<file path="src/rtl/secuenciador_alu_condicional_pkg.sv">
// rtl/secuenciador_alu_condicional_pkg.sv - shared types and constants for the conditional ALU sequencer
package pkg_secuenciador_alu;

  typedef enum logic [1:0] {
    INACTIVO  = 2'd0,
    EVALUA    = 2'd1,
    EJECUTA   = 2'd2,
    RESPUESTA = 2'd3
  } estado_t;

  localparam logic [3:0] COND_EQ = 4'h0;
  localparam logic [3:0] COND_NE = 4'h1;
  localparam logic [3:0] COND_CS = 4'h2;
  localparam logic [3:0] COND_CC = 4'h3;
  localparam logic [3:0] COND_MI = 4'h4;
  localparam logic [3:0] COND_PL = 4'h5;
  localparam logic [3:0] COND_VS = 4'h6;
  localparam logic [3:0] COND_VC = 4'h7;
  localparam logic [3:0] COND_HI = 4'h8;
  localparam logic [3:0] COND_LS = 4'h9;
  localparam logic [3:0] COND_GE = 4'hA;
  localparam logic [3:0] COND_LT = 4'hB;
  localparam logic [3:0] COND_GT = 4'hC;
  localparam logic [3:0] COND_LE = 4'hD;
  localparam logic [3:0] COND_AL = 4'hE;
  localparam logic [3:0] COND_NV = 4'hF;

  localparam int BAND_N = 0;
  localparam int BAND_Z = 1;
  localparam int BAND_C = 2;
  localparam int BAND_V = 3;

endpackage

</file>
<file path="src/rtl/secuenciador_alu_condicional_evaluador.sv">
// rtl/secuenciador_alu_condicional_evaluador.sv - condition code test against the NZCV flags
module evaluador_condicion
  import pkg_secuenciador_alu::*;
(
  input  logic [3:0] cond,
  input  logic [3:0] banderas,
  output logic       pasa
);

  logic n, z, c, v;

  assign n = banderas[BAND_N];
  assign z = banderas[BAND_Z];
  assign c = banderas[BAND_C];
  assign v = banderas[BAND_V];

  always_comb begin
    pasa = 1'b0;
    case (cond)
      COND_EQ: pasa = z;
      COND_NE: pasa = !z;
      COND_CS: pasa = c;
      COND_CC: pasa = !c;
      COND_MI: pasa = n;
      COND_PL: pasa = !n;
      COND_VS: pasa = v;
      COND_VC: pasa = !v;
      COND_HI: pasa = c && !z;
      COND_LS: pasa = !c || z;
      COND_GE: pasa = (n == v);
      COND_LT: pasa = (n != v);
      COND_GT: pasa = !z && (n == v);
      COND_LE: pasa = z || (n != v);
      COND_AL: pasa = 1'b1;
      COND_NV: pasa = 1'b0;
      default: pasa = 1'b0;
    endcase
  end

endmodule

</file>
<file path="src/rtl/secuenciador_alu_condicional.sv">
// rtl/secuenciador_alu_condicional.sv - conditional op sequencer driving the shared ALU, owns NZCV flags
module secuenciador_alu_condicional
  import pkg_secuenciador_alu::*;
#(
  parameter int ANCHO        = 3,
  parameter int LATENCIA_ALU = 1
) (
  input  logic             clk,
  input  logic             rst,
  input  logic             sol_valida,
  output logic             sol_lista,
  input  logic [3:0]       sol_op,
  input  logic [ANCHO:0]   sol_a,
  input  logic [ANCHO:0]   sol_b,
  input  logic [3:0]       sol_cond,
  input  logic             sol_s,
  output logic [3:0]       alu_op,
  output logic [ANCHO:0]   alu_a,
  output logic [ANCHO:0]   alu_b,
  input  logic [ANCHO:0]   alu_resultado,
  input  logic             alu_carry,
  input  logic             alu_borrow,
  input  logic             alu_overflow,
  output logic             res_valida,
  input  logic             res_lista,
  output logic [ANCHO:0]   res_dato,
  output logic             res_ejecutada,
  output logic [3:0]       banderas,
  input  logic             band_escribe,
  input  logic [3:0]       band_dato
);

  localparam int CNT_W = (LATENCIA_ALU > 1) ? $clog2(LATENCIA_ALU) : 1;
  localparam logic [CNT_W-1:0] CNT_FIN = CNT_W'(LATENCIA_ALU - 1);

  estado_t          estado_q, estado_d;
  logic [3:0]       op_q, op_d;
  logic [ANCHO:0]   a_q, a_d;
  logic [ANCHO:0]   b_q, b_d;
  logic [3:0]       cond_q, cond_d;
  logic             s_q, s_d;
  logic [3:0]       alu_op_q, alu_op_d;
  logic [ANCHO:0]   alu_a_q, alu_a_d;
  logic [ANCHO:0]   alu_b_q, alu_b_d;
  logic [CNT_W-1:0] cnt_q, cnt_d;
  logic [ANCHO:0]   res_dato_q, res_dato_d;
  logic             res_ejec_q, res_ejec_d;
  logic [3:0]       banderas_q, banderas_d;
  logic             pasa;

  // Evaluated against the registered flags, so a same-cycle external write is not seen
  evaluador_condicion u_evaluador (
    .cond     (cond_q),
    .banderas (banderas_q),
    .pasa     (pasa)
  );

  always_comb begin
    estado_d   = estado_q;
    op_d       = op_q;
    a_d        = a_q;
    b_d        = b_q;
    cond_d     = cond_q;
    s_d        = s_q;
    alu_op_d   = alu_op_q;
    alu_a_d    = alu_a_q;
    alu_b_d    = alu_b_q;
    cnt_d      = cnt_q;
    res_dato_d = res_dato_q;
    res_ejec_d = res_ejec_q;
    banderas_d = banderas_q;

    case (estado_q)
      INACTIVO: begin
        if (sol_valida) begin
          op_d     = sol_op;
          a_d      = sol_a;
          b_d      = sol_b;
          cond_d   = sol_cond;
          s_d      = sol_s;
          estado_d = EVALUA;
        end
      end
      EVALUA: begin
        if (pasa) begin
          alu_op_d = op_q;
          alu_a_d  = a_q;
          alu_b_d  = b_q;
          cnt_d    = '0;
          estado_d = EJECUTA;
        end else begin
          res_dato_d = '0;
          res_ejec_d = 1'b0;
          estado_d   = RESPUESTA;
        end
      end
      EJECUTA: begin
        cnt_d = cnt_q + 1'b1;
        if (cnt_q == CNT_FIN) begin
          res_dato_d = alu_resultado;
          res_ejec_d = 1'b1;
          if (s_q) begin
            banderas_d = {alu_overflow, alu_carry, (alu_resultado == '0), alu_borrow};
          end
          estado_d = RESPUESTA;
        end
      end
      RESPUESTA: begin
        if (res_lista) begin
          estado_d = INACTIVO;
        end
      end
      default: estado_d = INACTIVO;
    endcase

    // Context restore overrides any flag update landing on the same edge
    if (band_escribe) begin
      banderas_d = band_dato;
    end
  end

  always_ff @(posedge clk) begin
    if (rst) begin
      estado_q   <= INACTIVO;
      op_q       <= '0;
      a_q        <= '0;
      b_q        <= '0;
      cond_q     <= '0;
      s_q        <= 1'b0;
      alu_op_q   <= '0;
      alu_a_q    <= '0;
      alu_b_q    <= '0;
      cnt_q      <= '0;
      res_dato_q <= '0;
      res_ejec_q <= 1'b0;
      banderas_q <= '0;
    end else begin
      estado_q   <= estado_d;
      op_q       <= op_d;
      a_q        <= a_d;
      b_q        <= b_d;
      cond_q     <= cond_d;
      s_q        <= s_d;
      alu_op_q   <= alu_op_d;
      alu_a_q    <= alu_a_d;
      alu_b_q    <= alu_b_d;
      cnt_q      <= cnt_d;
      res_dato_q <= res_dato_d;
      res_ejec_q <= res_ejec_d;
      banderas_q <= banderas_d;
    end
  end

  assign sol_lista     = (estado_q == INACTIVO);
  assign res_valida    = (estado_q == RESPUESTA);
  assign alu_op        = alu_op_q;
  assign alu_a         = alu_a_q;
  assign alu_b         = alu_b_q;
  assign res_dato      = res_dato_q;
  assign res_ejecutada = res_ejec_q;
  assign banderas      = banderas_q;

endmodule

</file>
<file path="config.mk">
export PLATFORM = asap7
export DESIGN_NAME = secuenciador_alu_condicional
export DESIGN_NICKNAME = d
export VERILOG_FILES = /design/src/rtl/secuenciador_alu_condicional_pkg.sv /design/src/rtl/secuenciador_alu_condicional_evaluador.sv /design/src/rtl/secuenciador_alu_condicional.sv
export SDC_FILE = /design/constraint.sdc
export NUM_CORES = 1
export LEC_CHECK = 0
export ABC_CLOCK_PERIOD_IN_PS = 189
export BUFFER_PORTS_ARGS = -buffer_cell BUFx2_ASAP7_75t_R
export CAP_MARGIN = 30
export CELL_PAD_IN_SITES_DETAIL_PLACEMENT = 1
export CELL_PAD_IN_SITES_GLOBAL_PLACEMENT = 1
export CORE_ASPECT_RATIO = 1.2
export CORE_MARGIN = 1
export CORE_UTILIZATION = 38
export CORNER = BC
export DETAILED_ROUTE_END_ITERATION = 6
export PLACE_DENSITY_LB_ADDON = 0.1
export SLEW_MARGIN = 20
export SYNTH_ARGS = -nofsm -noshare
export SYNTH_HDL_FRONTEND = slang
export SYNTH_SLANG_ARGS = --single-unit
</file>
<file path="constraint.sdc">
# times in ps, capacitances in fF
create_clock -name clk -period 189 [get_ports clk]
set_input_delay 18.9 -clock clk [delete_from_list [all_inputs] [get_ports clk]]
set_output_delay 18.9 -clock clk [all_outputs]
set_load 10 [all_outputs]
</file>
==> results of run 1 <==
[state kept, by name (all words and copies together) (netlist names), 2 cells and up]
register	cells
b_q	4
res_dato	4
op_q	4
estado_q	2
banderas	4
cond_q	4
alu_op	4
a_q	4
alu_a	4
alu_b	4
[metal layers]
| layer | GRT usage | wire length [um] | vias up | part of all wire |
|---|---|---|---|---|
| M1 | - | - | 956 | - |
| M2 | 0.1518 | 258 | 1207 | 0.39 |
| M3 | 0.1537 | 324 | 113 | 0.49 |
| M4 | 0.02685 | 42 | 33 | 0.064 |
| M5 | 0.03007 | 35 | 0 | 0.053 |
| M6 | 0 | 0 | 0 | 0 |
| M7 | 0 | 0 | - | 0 |
[cells in the final DEF (no fill, tap or decap)]
master    netlist  routed
AOI22x1         1       1
AND2x2          9       9
OA211x2        22      22
AO21x1          6       6
BUFx6f          1       2
OA21x2          1       1
NOR3x1          1       1
OR3x1           6       6
OR4x1           1       1
XNOR2x2         2       2
BUFx2          10      93
INVx2           0       1
AO32x1          4       4
AO33x2          1       1
NOR2x2          0       1
INVx6           0       1
AOI221x1       12      12
OR5x1           1       1
BUFx3           1      26
AOI211x1        1       1
NAND3x1         1       1
BUFx4f          1       2
XOR2x2          2       2
OAI21x1         2       2
OA33x2          1       1
NAND2x1        17      17
DFFHQNx1       41      41
OR3x2           1       1
INVx1          31      30
AOI21x1         5       5
OR4x2           1       1
NOR2x1          7       6
AO21x2          1       2
AND3x1         16      16
AND4x1          1       1
[what timing repair did]
item	4_1_cts	5_1_grt
gates cloned	1	0
endpoints found under the setup margin	18	18
hold buffers	30	3
pin swaps	12	12
hold endpoints to repair	31	3
setup buffers	2	1
resized for setup	1	0
[worst min-delay path by stage]
stage	from	endpoint	slack, ps	depth (start not counted)
6_report	band_escribe	banderas[1]$_SDFFE_PP0P_	2	3
5_1_grt	band_escribe	banderas[1]$_SDFFE_PP0P_	1	3
4_1_cts	alu_resultado[0]	res_dato[0]$_SDFFE_PP0P_	0.3	3
3_5_place_dp	res_lista	estado_q[1]$_SDFFE_PP0P_	33	2
3_3_place_gp	res_lista	estado_q[1]$_SDFFE_PP0P_	33	2
2_1_floorplan	res_lista	estado_q[1]$_SDFFE_PP0P_	20	1
[power breakdown]
group / leakage (nW) / switching, mW / internal (mW)
clock: 0.489 / 0.118 / 0.0668
combinational: 16.2 / 0.293 / 0.226
sequential: 6.66 / 0.0380 / 0.415
total: 23.4 / 0.449 / 0.708
[area by class of cell]
cell class                      count  share of cell area
Clock buffer                        7             0.01528
Inverter                           31             0.03504
Tap cell                           68             0.05069
Clock inverter                      1            0.002982
Timing Repair Buffer              116              0.2296
Multi-Input combinational cell    124              0.3608
Sequential cell                    41              0.3056
[synthesized netlist by cell type, drive strengths merged]
| master | instances | area [sq um] |
|---|---|---|
| AOI221 | 12 | 2.449 |
| DFFHQN | 41 | 11.96 |
| AOI22 | 1 | 0.1458 |
| NOR3 | 1 | 0.1604 |
| AND4 | 1 | 0.1021 |
| OA21 | 1 | 0.1021 |
| NOR2 | 7 | 0.6124 |
| NAND3 | 1 | 0.1604 |
| XNOR2 | 2 | 0.3208 |
| AOI21 | 5 | 0.5832 |
| AO32 | 4 | 0.4666 |
| BUF | 13 | 1.079 |
| AND3 | 16 | 1.400 |
| OA211 | 22 | 2.566 |
| OR3 | 7 | 0.6269 |
| AO33 | 1 | 0.1458 |
| XOR2 | 2 | 0.3208 |
| AND2 | 9 | 0.7873 |
| NAND2 | 17 | 1.487 |
| INV | 31 | 1.356 |
| OAI21 | 2 | 0.2333 |
| AOI211 | 1 | 0.1750 |
| OA33 | 1 | 0.1458 |
| OR4 | 2 | 0.2187 |
| OR5 | 1 | 0.1166 |
| AO21 | 7 | 0.6269 |
[stage by stage]
stage	instances	setup TNS (ps)
global placement	343	-217.4
finish	388	-193.1
CTS	384	-178.4
global route	388	-303.8
detailed placement	343	-253.1
floorplan	208	-350.8
[critical path, stage by stage (launching register included)]
cell and delay, ps:
DFFHQNx1 45, XOR2x2 24, OR4x2 33, AND3x1 15
OA33x2 29, AO21x2 29, AOI221x1 15
[logic make-up (layout without fill, tap and decap cells)]
| group | Yosys count | after routing | synth area share |
|---|---|---|---|
| xor+xnor | 4 | 4 | 0.02263 |
| simple gates | 62 | 62 | 0.2001 |
| compound gates | 57 | 58 | 0.2695 |
| flops | 41 | 41 | 0.4218 |
| buf+inv | 44 | 155 | 0.08591 |
==> run_results.csv, run 1 <==
group,metric,value,unit
finish,fill_cells,544,
yosys,synth.avg_cell_area,0.1363,sq um
worst_setup_path,worst_ep_arrival_time,231,ps
grt,track_usage,0.07440,
sta,setup_ws,-14.02,ps
sta,relSlewSlack,0.6747,
floorplan,die_h,11.46,um
worst_setup_path,critPathKind,"reg -> reg",
sta,rsz0062_at_grt,"true",
flow_run,max-cap-violations,0,
power,ir_drop,5.433,mV
status,status,"finished, violations left",
grt,grt_pass1_wl,1.091,mm
floorplan,dieArea,113.3,sq um
finish,nets,352,
worst_setup_path,worstPathRequired,217,ps
yosys,synth_nets,241,
sta,fin_worst_skew,3.435,ps
yosys,ys_ff_latch,41,
drt,firstDrtPassIters,3,
clock_network,numCtsBuffers,5,
worst_hold_path,min_path_type,"in -> reg",
yosys,synthesis.instances,208,
power,power,1.157,mW
worst_setup_path,crit_path_start,"banderas[3]$_SDFFE_PP0P_",
yosys,synth.distinct_cells,32,
drt,wl_per_cell,1.704,um
power,powerDensity,29580,nW/um^2
worst_setup_path,critPathMaxFanout,7,
drt,drtIter0Drc,57,
finish,diodes,0,
clock_network,cts_buffer_depth,2,
floorplan,rows,34,
floorplan,dieWidth,9.883,um
yosys,yosys_warnings,1,
drt,vias_per_cell,5.951,
grt,grt_max_degree,26,
placement,pre_cts_ws,-15.46,ps
drt,drc,0,
placement,numPortBuffers,55,
finish,multiInputGateArea,14.11,sq um
finish,register_area,11.96,sq um
worst_setup_path,critPathCaptureType,"flop",
sta,setup_viol,18,
sta,min_period,203.0,ps
worst_setup_path,cp-endpoint,"alu_a[1]$_SDFFE_PP0P_",
grt,grt_pass1_vias,2365,
clock_network,clk_pin_slew_worst_paths,30,ps
clock_network,clk_latency,41,ps
worst_setup_path,cp-start-kind,"flop",
finish,design_area,39.12,sq um
power,cellLeakagePower,23.37,nW
clock_network,cts.sinks,41,
sta,fmax,4926,MHz
floorplan,start_util,0.3943,
finish,fin_util,0.5442,
finish,syn_to_final_growth,38.01,%
sta,worst_hold_slack,1.680,ps
worst_setup_path,reg2reg_from,"banderas[3]$_SDFFE_PP0P_",
yosys,synth-seq-area-share,0.4218,
drt,num_vias,2309,
worst_setup_path,r2r_end,"alu_a[1]$_SDFFE_PP0P_",
floorplan,ios,56,
worst_setup_path,r2r_cells,6,
clock_network,root_buffer,"BUFx2",
clock_network,htree_levels,2,
clock_network,cts_tree,"built",
floorplan,core_area,71.88,sq um
sta,slew_violations,0,
placement,place_congestion,0.5547,
sta,fin_crit_sh,1.074,
worst_setup_path,ff2ff_setup_slack,-14,ps
yosys,synth.cell_area,28.34,sq um
sta,hold_viol,0,
finish,layout-drive-gt1-share,0.5250,
status,violations,"negative setup slack",
placement,place_hpwl,468.1,um
placement,placed_cell_area,35.63,sq um
drt,wl,661,um
sta,worstMarginPinSlew,104.1,ps
drt,antenna_left,0,
grt,globalRouteOverflowTotal,0,
Note: power is estimated with default switching activity, not from simulation.
==> run 2, diff against run 1 <==
--- a/config.mk
+++ b/config.mk
@@ -5,7 +5,7 @@
 export SDC_FILE = /design/constraint.sdc
 export NUM_CORES = 1
 export LEC_CHECK = 0
-export ABC_CLOCK_PERIOD_IN_PS = 189
+export ABC_AREA = 1
 export BUFFER_PORTS_ARGS = -buffer_cell BUFx2_ASAP7_75t_R
 export CAP_MARGIN = 30
 export CELL_PAD_IN_SITES_DETAIL_PLACEMENT = 1
==> run 2 against run 1 <==
Net effect:
- the flow still finishes with violations (negative setup slack)
- cell area increased by 1.3%
- clock power fell by 9.7%
- die area rose by 9.2%
- synthesized cell count increased by 26%
- combinational power is 13% lower
- via count grew 0.17%
- critical path depth rose by 3
- first-iteration DRC count decreased by 11%
- sequential cell count did not move
- clock skew shrank 0.17 ps
- hold slack worse by 0.84 ps
- routed wire length fell by 4.4%
==> run_results.csv, run 2 <==
group,metric,value,unit
status,status,"finished, violations left",
status,violations,"negative setup slack",
yosys,synth_compound_area_frac,0.2587,
drt,drtIter0Drc,51,
finish,layout-drive-gt1-share,0.4299,
drt,num_vias,2313,
worst_setup_path,path_buf_inv,1,
clock_network,root_buffer,"BUFx2",
sta,setup_ws,-9.135,ps
sta,slew_violations,0,
placement,placed_cell_area,38.32,sq um
worst_setup_path,worstPathRequired,221,ps
sta,worst_hold_slack,0.8409,ps
yosys,synth_top_cell_by_area,"DFFHQNx1",
floorplan,start_util,0.3931,
yosys,synthSimpleGateAreaFrac,0.2171,
sta,fin_worst_skew,3.268,ps
sta,fin_crit_sh,1.048,
drt,wl_per_cell,1.553,um
worst_setup_path,critPathKind,"reg -> reg",
yosys,synth.distinct_cells,25,
yosys,synth_common_cells,"51 x INVx1, 41 x DFFHQNx1, 26 x AOI21x1",
clock_network,cts_buffer_depth,2,
finish,design_area,39.61,sq um
power,power,1.061,mW
placement,place_hpwl,492.5,um
power,p_comb_frac,0.425,
placement,place_congestion,0.5491,
worst_setup_path,worst_path_most_repeated_cell,"NAND2x1",
finish,syn_to_final_growth,25.50,%
finish,multiInputGateArea,15.41,sq um
grt,grt_pass1_wl,1.057,mm
yosys,synthXorXnorAreaFrac,0.01062,
power,swShare,0.3996,
finish,fin_util,0.4933,
drt,firstDrtPassIters,2,
clock_network,numCtsBuffers,5,
yosys,synth_top_cell_area_share,0.3788,
sta,relSlewSlack,0.7231,
worst_setup_path,crit_path_start,"cond_q[2]$_SDFFE_PP0P_",
placement,pre_cts_ws,-9.406,ps
power,p_int,0.6373,mW
floorplan,rows,36,
clock_network,clk_pin_slew_worst_paths,30,ps
finish,final_common_cell,"BUFx2",
yosys,synth_comb_area_leader,"compound AO/OA/AOI/OAI gates",
worst_setup_path,cp-endpoint,"alu_b[3]$_SDFFE_PP0P_",
power,switching_power,0.4242,mW
yosys,synth_nets,295,
worst_setup_path,crit_slowest_cell,"DFFHQNx2",
drt,vias_per_cell,5.683,
worst_hold_path,min_path_type,"in -> reg",
drt,drc,0,
grt,track_usage,0.06529,
finish,nets,367,
power,pwr-share-seq,0.418,
finish,final_cell_mix,"67 x BUFx2, 50 x INVx1, 36 x DFFHQNx1",
clock_network,cts_tree,"built",
power,clkPwrFrac,0.157,
finish,fill_cells,589,
sta,fmax,5047,MHz
yosys,yosys_warnings,1,
worst_setup_path,cp-start-kind,"flop",
worst_setup_path,cpLargestDelayFamily,"simple AND/OR/NAND/NOR gates",
power,powerDensity,26800,nW/um^2
yosys,synth-seq-area-share,0.3788,
drt,antenna_left,0,
yosys,synth_adder_area_share,0,
worst_setup_path,r2r_end,"alu_b[3]$_SDFFE_PP0P_",
floorplan,dieArea,123.7,sq um
yosys,yosysMostFrequentCell,"INVx1",
worst_setup_path,r2r_cells,9,
worst_setup_path,cp_cell_sequence,"NAND2x1 -> NOR2x1 -> NAND2x1 -> OAI21x1 -> NOR2x1 -> NAND2x1 -> OAI21x1 -> BUFx3 -> OA21x2",
worst_setup_path,critPathMaxFanout,6,
sta,min_period,198.1,ps
sta,worstMarginPinSlew,88.60,ps
clock_network,htree_levels,2,
placement,placed_cells,391,
worst_setup_path,critPathCaptureType,"flop",
finish,stdcell_count,407,
yosys,synth.cell_area,31.57,sq um
floorplan,die_h,11.98,um
sta,rsz0062_at_grt,"true",
worst_setup_path,ff2ff_setup_slack,-9,ps
sta,setup_viol,17,
yosys,ys_ff_latch,41,
sta,hold_viol,0,
yosys,synth_async_sr_flop_share,0,
worst_setup_path,worst_ep_arrival_time,230,ps
power,cellLeakagePower,24.81,nW
yosys,synth.avg_cell_area,0.1205,sq um
sta,timing.setup.tns,-114.5,ps
worst_setup_path,crit_cells,9,
placement,numPortBuffers,55,
clock_network,clk_latency,40,ps
grt,globalRouteOverflowTotal,0,
grt,grt_pass1_vias,2408,
floorplan,core_area,80.31,sq um
finish,diodes,0,
worst_setup_path,slowest_delay,57,ps
grt,grt_max_degree,18,
yosys,ys_top_cells_by_area,"DFFHQNx1 38%, AOI21x1 9.6%, INVx1 7.1%",
clock_network,cts.sinks,41,
floorplan,ios,56,
flow_run,max-cap-violations,0,
yosys,synthesis.instances,262,
yosys,ys.flop_type,"DFFHQNx1",
finish,register_area,12.03,sq um
worst_setup_path,reg2reg_from,"cond_q[2]$_SDFFE_PP0P_",
floorplan,dieWidth,10.32,um
drt,wl,632,um
power,ir_drop,5.385,mV
-- run 2: cell count changes after synthesis, moves of 7 or more --
cell,change
AOI21x1,+21
AND2x2,-7
OA21x2,+15
AOI221x1,-12
INVx2,+8
AND3x1,-10
INVx1,+20
OR4x1,+20
-- run 2: timing repair --
item | 4_1_cts | 5_1_grt
pin swaps | 15 | 3
gates resized for setup | 0 | 1
hold endpoints to repair | 3 | 2
endpoints found under the setup margin | 17 | 18
setup buffers | 2 | 0
hold buffers | 4 | 2
-- run 2: power groups by stage --
stage                     clock (mW)  combinational, mW  sequential, mW
after floorplan                    0              0.365           0.452
after global placement             0              0.446           0.457
after detailed placement           0              0.447           0.458
after CTS                      0.171              0.454           0.444
after global routing           0.181              0.472           0.447
final                          0.167              0.451           0.443
-- run 2: cell families after synthesis --
| logic type | Yosys count |
|---|---|
| and+or+nand+nor | 70 |
| DFF | 41 |
| xor gates and xnor gates | 2 |
| AOI/OAI and AO/OA | 73 |
| buffers and inverters | 76 |
-- run 2: worst reg2reg max path: stages (launching register included) --
cell      delay [ps]
DFFHQNx2          57
NAND2x1           19
NOR2x1            11
NAND2x1           13
OAI21x1           10
NOR2x1            10
NAND2x1           11
OAI21x1           18
BUFx3             22
OA21x2            19
-- run 2: how the worst min path moves through the flow --
stage                     slack (ps)                  endpoint        startpoint  cells past startpoint
after floorplan                   20  estado_q[1]$_SDFFE_PP0P_         res_lista                      1
after global placement            33  estado_q[1]$_SDFFE_PP0P_         res_lista                      2
after detailed placement          34  estado_q[1]$_SDFFE_PP0P_         res_lista                      2
after CTS                       0.06  res_dato[1]$_SDFFE_PP0P_  alu_resultado[1]                      4
after global routing            0.03  res_dato[2]$_SDFFE_PP0P_  alu_resultado[2]                      4
final                            0.8  res_dato[2]$_SDFFE_PP0P_  alu_resultado[2]                      4
-- run 2: layer usage --
metal / global-route usage / routed length (um) / share of wire
M7: 0 / 0 / 0
M2: 0.1416 / 275 / 0.44
M3: 0.1267 / 285 / 0.45
M4: 0.02466 / 36 / 0.057
M6: 0 / 0 / 0
M5: 0.02612 / 35 / 0.055
-- run 2: area by class of cell --
type,instances,area share
multi-input cells,145,0.3890
flip-flops and latches,41,0.3036
repair buffers,82,0.1675
inverters,59,0.07140
well taps,72,0.05300
clock buffers,6,0.01104
clock inverters,2,0.004417
==> run 3, diff against run 2 <==
--- a/config.mk
+++ b/config.mk
@@ -12,8 +12,9 @@
 export CELL_PAD_IN_SITES_GLOBAL_PLACEMENT = 1
 export CORE_ASPECT_RATIO = 1.2
 export CORE_MARGIN = 1
-export CORE_UTILIZATION = 38
+export CORE_UTILIZATION = 39
 export CORNER = BC
+export CTS_BUF_LIST = BUFx4_ASAP7_75t_R
 export DETAILED_ROUTE_END_ITERATION = 6
 export PLACE_DENSITY_LB_ADDON = 0.1
 export SLEW_MARGIN = 20
==> run 3 against run 2 <==
Net effect:
- the flow still finishes with violations (negative setup slack)
- total power grew 3.9%
- first-iteration DRC count decreased by 18%
- hold slack better by 1.4 ps
- critical endpoint is now res_dato[2]$_SDFFE_PP0P_
- largest power group unchanged
- highest routed layer unchanged
==> run_results.csv, run 3 (synthesis results as in run 2) <==
group,metric,value,unit
status,status,"finished, violations left",
status,violations,"negative setup slack",
flow_run,max-cap-violations,0,
sta,slew_violations,0,
floorplan,dieWidth,10.21,um
power,pwr-share-seq,0.407,
worst_hold_path,min_path_type,"in -> reg",
grt,grt_pass1_vias,2454,
power,cellLeakagePower,25.12,nW
worst_setup_path,crit_slowest_cell,"DFFHQNx2",
power,switching_power,0.4275,mW
sta,min_period,202.4,ps
sta,hold_viol,0,
worst_setup_path,critPathCaptureType,"flop",
power,clkPwrFrac,0.183,
drt,antenna_left,0,
power,p_int,0.6749,mW
floorplan,core_area,79.26,sq um
power,ir_drop,5.002,mV
sta,relSlewSlack,0.7288,
power,powerDensity,27530,nW/um^2
clock_network,clk_latency,43,ps
clock_network,cts_buffer_depth,2,
grt,grt_pass1_wl,1.059,mm
floorplan,rows,36,
sta,fin_worst_skew,2.560,ps
sta,rsz0062_at_grt,"true",
drt,wl_m3,308,um
worst_setup_path,worst_path_most_repeated_cell,"AOI21x1",
clock_network,cts_tree,"built",
clock_network,numCtsBuffers,5,
drt,vias_per_cell,5.729,
worst_setup_path,critPathKind,"reg -> reg",
sta,worst_hold_slack,2.204,ps
sta,worstMarginPinSlew,86.80,ps
finish,diodes,0,
clock_network,htree_levels,2,
placement,pre_cts_ws,-19.27,ps
floorplan,ios,56,
clock_network,clk_pin_slew_worst_paths,18,ps
finish,design_area,40.04,sq um
drt,route.m4.wl,46,um
finish,syn_to_final_growth,26.83,%
sta,setup_ws,-13.37,ps
worst_setup_path,critPathMaxFanout,6,
placement,place_hpwl,492.3,um
finish,layout-drive-gt1-share,0.4408,
drt,drtIter0Drc,42,
placement,place_congestion,0.5848,
worst_setup_path,slowest_delay,56,ps
sta,setup_viol,18,
finish,fin_util,0.5052,
grt,track_usage,0.06944,
drt,wl_m2,246,um
grt,globalRouteOverflowTotal,0,
drt,num_vias,2349,
drt,firstDrtPassIters,3,
floorplan,die_h,11.85,um
sta,timing.setup.tns,-191.6,ps
worst_setup_path,worstPathRequired,223,ps
finish,fill_cells,610,
clock_network,root_buffer,"BUFx4",
worst_setup_path,cp_cell_sequence,"BUFx3 -> NOR2x1 -> AND3x1 -> AOI21x1 -> NAND2x1 -> BUFx3 -> NOR2x2 -> AOI21x1 -> NAND2x1 -> AOI21x1",
power,p_comb_frac,0.410,
placement,placed_cell_area,38.52,sq um
clock_network,cts.sinks,41,
sta,fin_crit_sh,1.071,
finish,final_common_cell,"BUFx2",
worst_setup_path,worst_ep_arrival_time,236,ps
power,swShare,0.3878,
drt,drc,0,
floorplan,dieArea,121.1,sq um
sta,fmax,4941,MHz
worst_setup_path,cp-start-kind,"flop",
placement,numPortBuffers,55,
floorplan,start_util,0.3983,
finish,final_cell_mix,"62 x BUFx2, 50 x INVx1, 35 x DFFHQNx1",
grt,grt_max_degree,18,
finish,nets,370,
drt,wl,635,um
drt,wl_per_cell,1.549,um
## run 3: metrics by stage
step / std cells / power [mW]
after floorplan: 262 / 0.8168
after global placement: 394 / 0.9052
after detailed placement: 394 / 0.9074
after CTS: 410 / 1.109
after global routing: 410 / 1.137
final: 410 / 1.102
## run 3: worst paths after layout
path / slack (ps) / end / cells after the start / startpoint
min reg2reg: 45 / alu_a[2]$_SDFFE_PP0P_ / 2 / a_q[2]$_SDFFE_PP0P_
min: 2 / banderas[1]$_SDFFE_PP0P_ / 4 / band_dato[1]
max reg2reg: -13 / res_dato[2]$_SDFFE_PP0P_ / 10 / cond_q[3]$_SDFFE_PP0P_
max: -13 / res_dato[2]$_SDFFE_PP0P_ / 10 / cond_q[3]$_SDFFE_PP0P_
## run 3: worst max-delay path, delay by kind of cell, from the launching register on
kind | cells | cell delay [ps]
AND/OR/NAND/NOR | 5 | 59
flip-flops | 1 | 56
buffers and inverters | 2 | 37
AO/OA/AOI/OAI | 3 | 39
## run 3: per-layer routing
layer / global-route usage / vias to the layer above / part of all wire
M3: 0.1410 / 93 / 0.49
M7: 0 / - / 0
M5: 0.02601 / 0 / 0.054
M1: - / 1003 / -
M6: 0 / 0 / 0
M2: 0.1445 / 1210 / 0.39
M4: 0.02806 / 43 / 0.072
## run 3: power groups by stage
stage | sequential, mW | clock [mW] | combinational, mW
floorplan | 0.452 | 0 | 0.365
global placement | 0.462 | 0 | 0.443
detailed placement | 0.462 | 0 | 0.445
CTS | 0.450 | 0.204 | 0.455
global route | 0.452 | 0.213 | 0.472
finish | 0.449 | 0.202 | 0.452
## run 3: area by class of cell
type | count | area (sq um) | area share
Multi-Input combinational cell | 145 | 15.47 | 0.3864
Tap cell | 72 | 2.100 | 0.05244
Clock buffer | 6 | 0.6124 | 0.01529
Inverter | 59 | 2.814 | 0.07028
Clock inverter | 2 | 0.1750 | 0.004370
Timing Repair Buffer | 85 | 6.823 | 0.1704
Sequential cell | 41 | 12.04 | 0.3008
## run 3: timing repair
item / in CTS / in global routing
endpoints found under the hold margin: 6 / 0
gates cloned: 1 / 0
gates resized for setup: 4 / 0
pin swaps: 14 / 3
hold buffers: 7 / 0
setup endpoints to repair: 19 / 19
setup buffers: 0 / 0
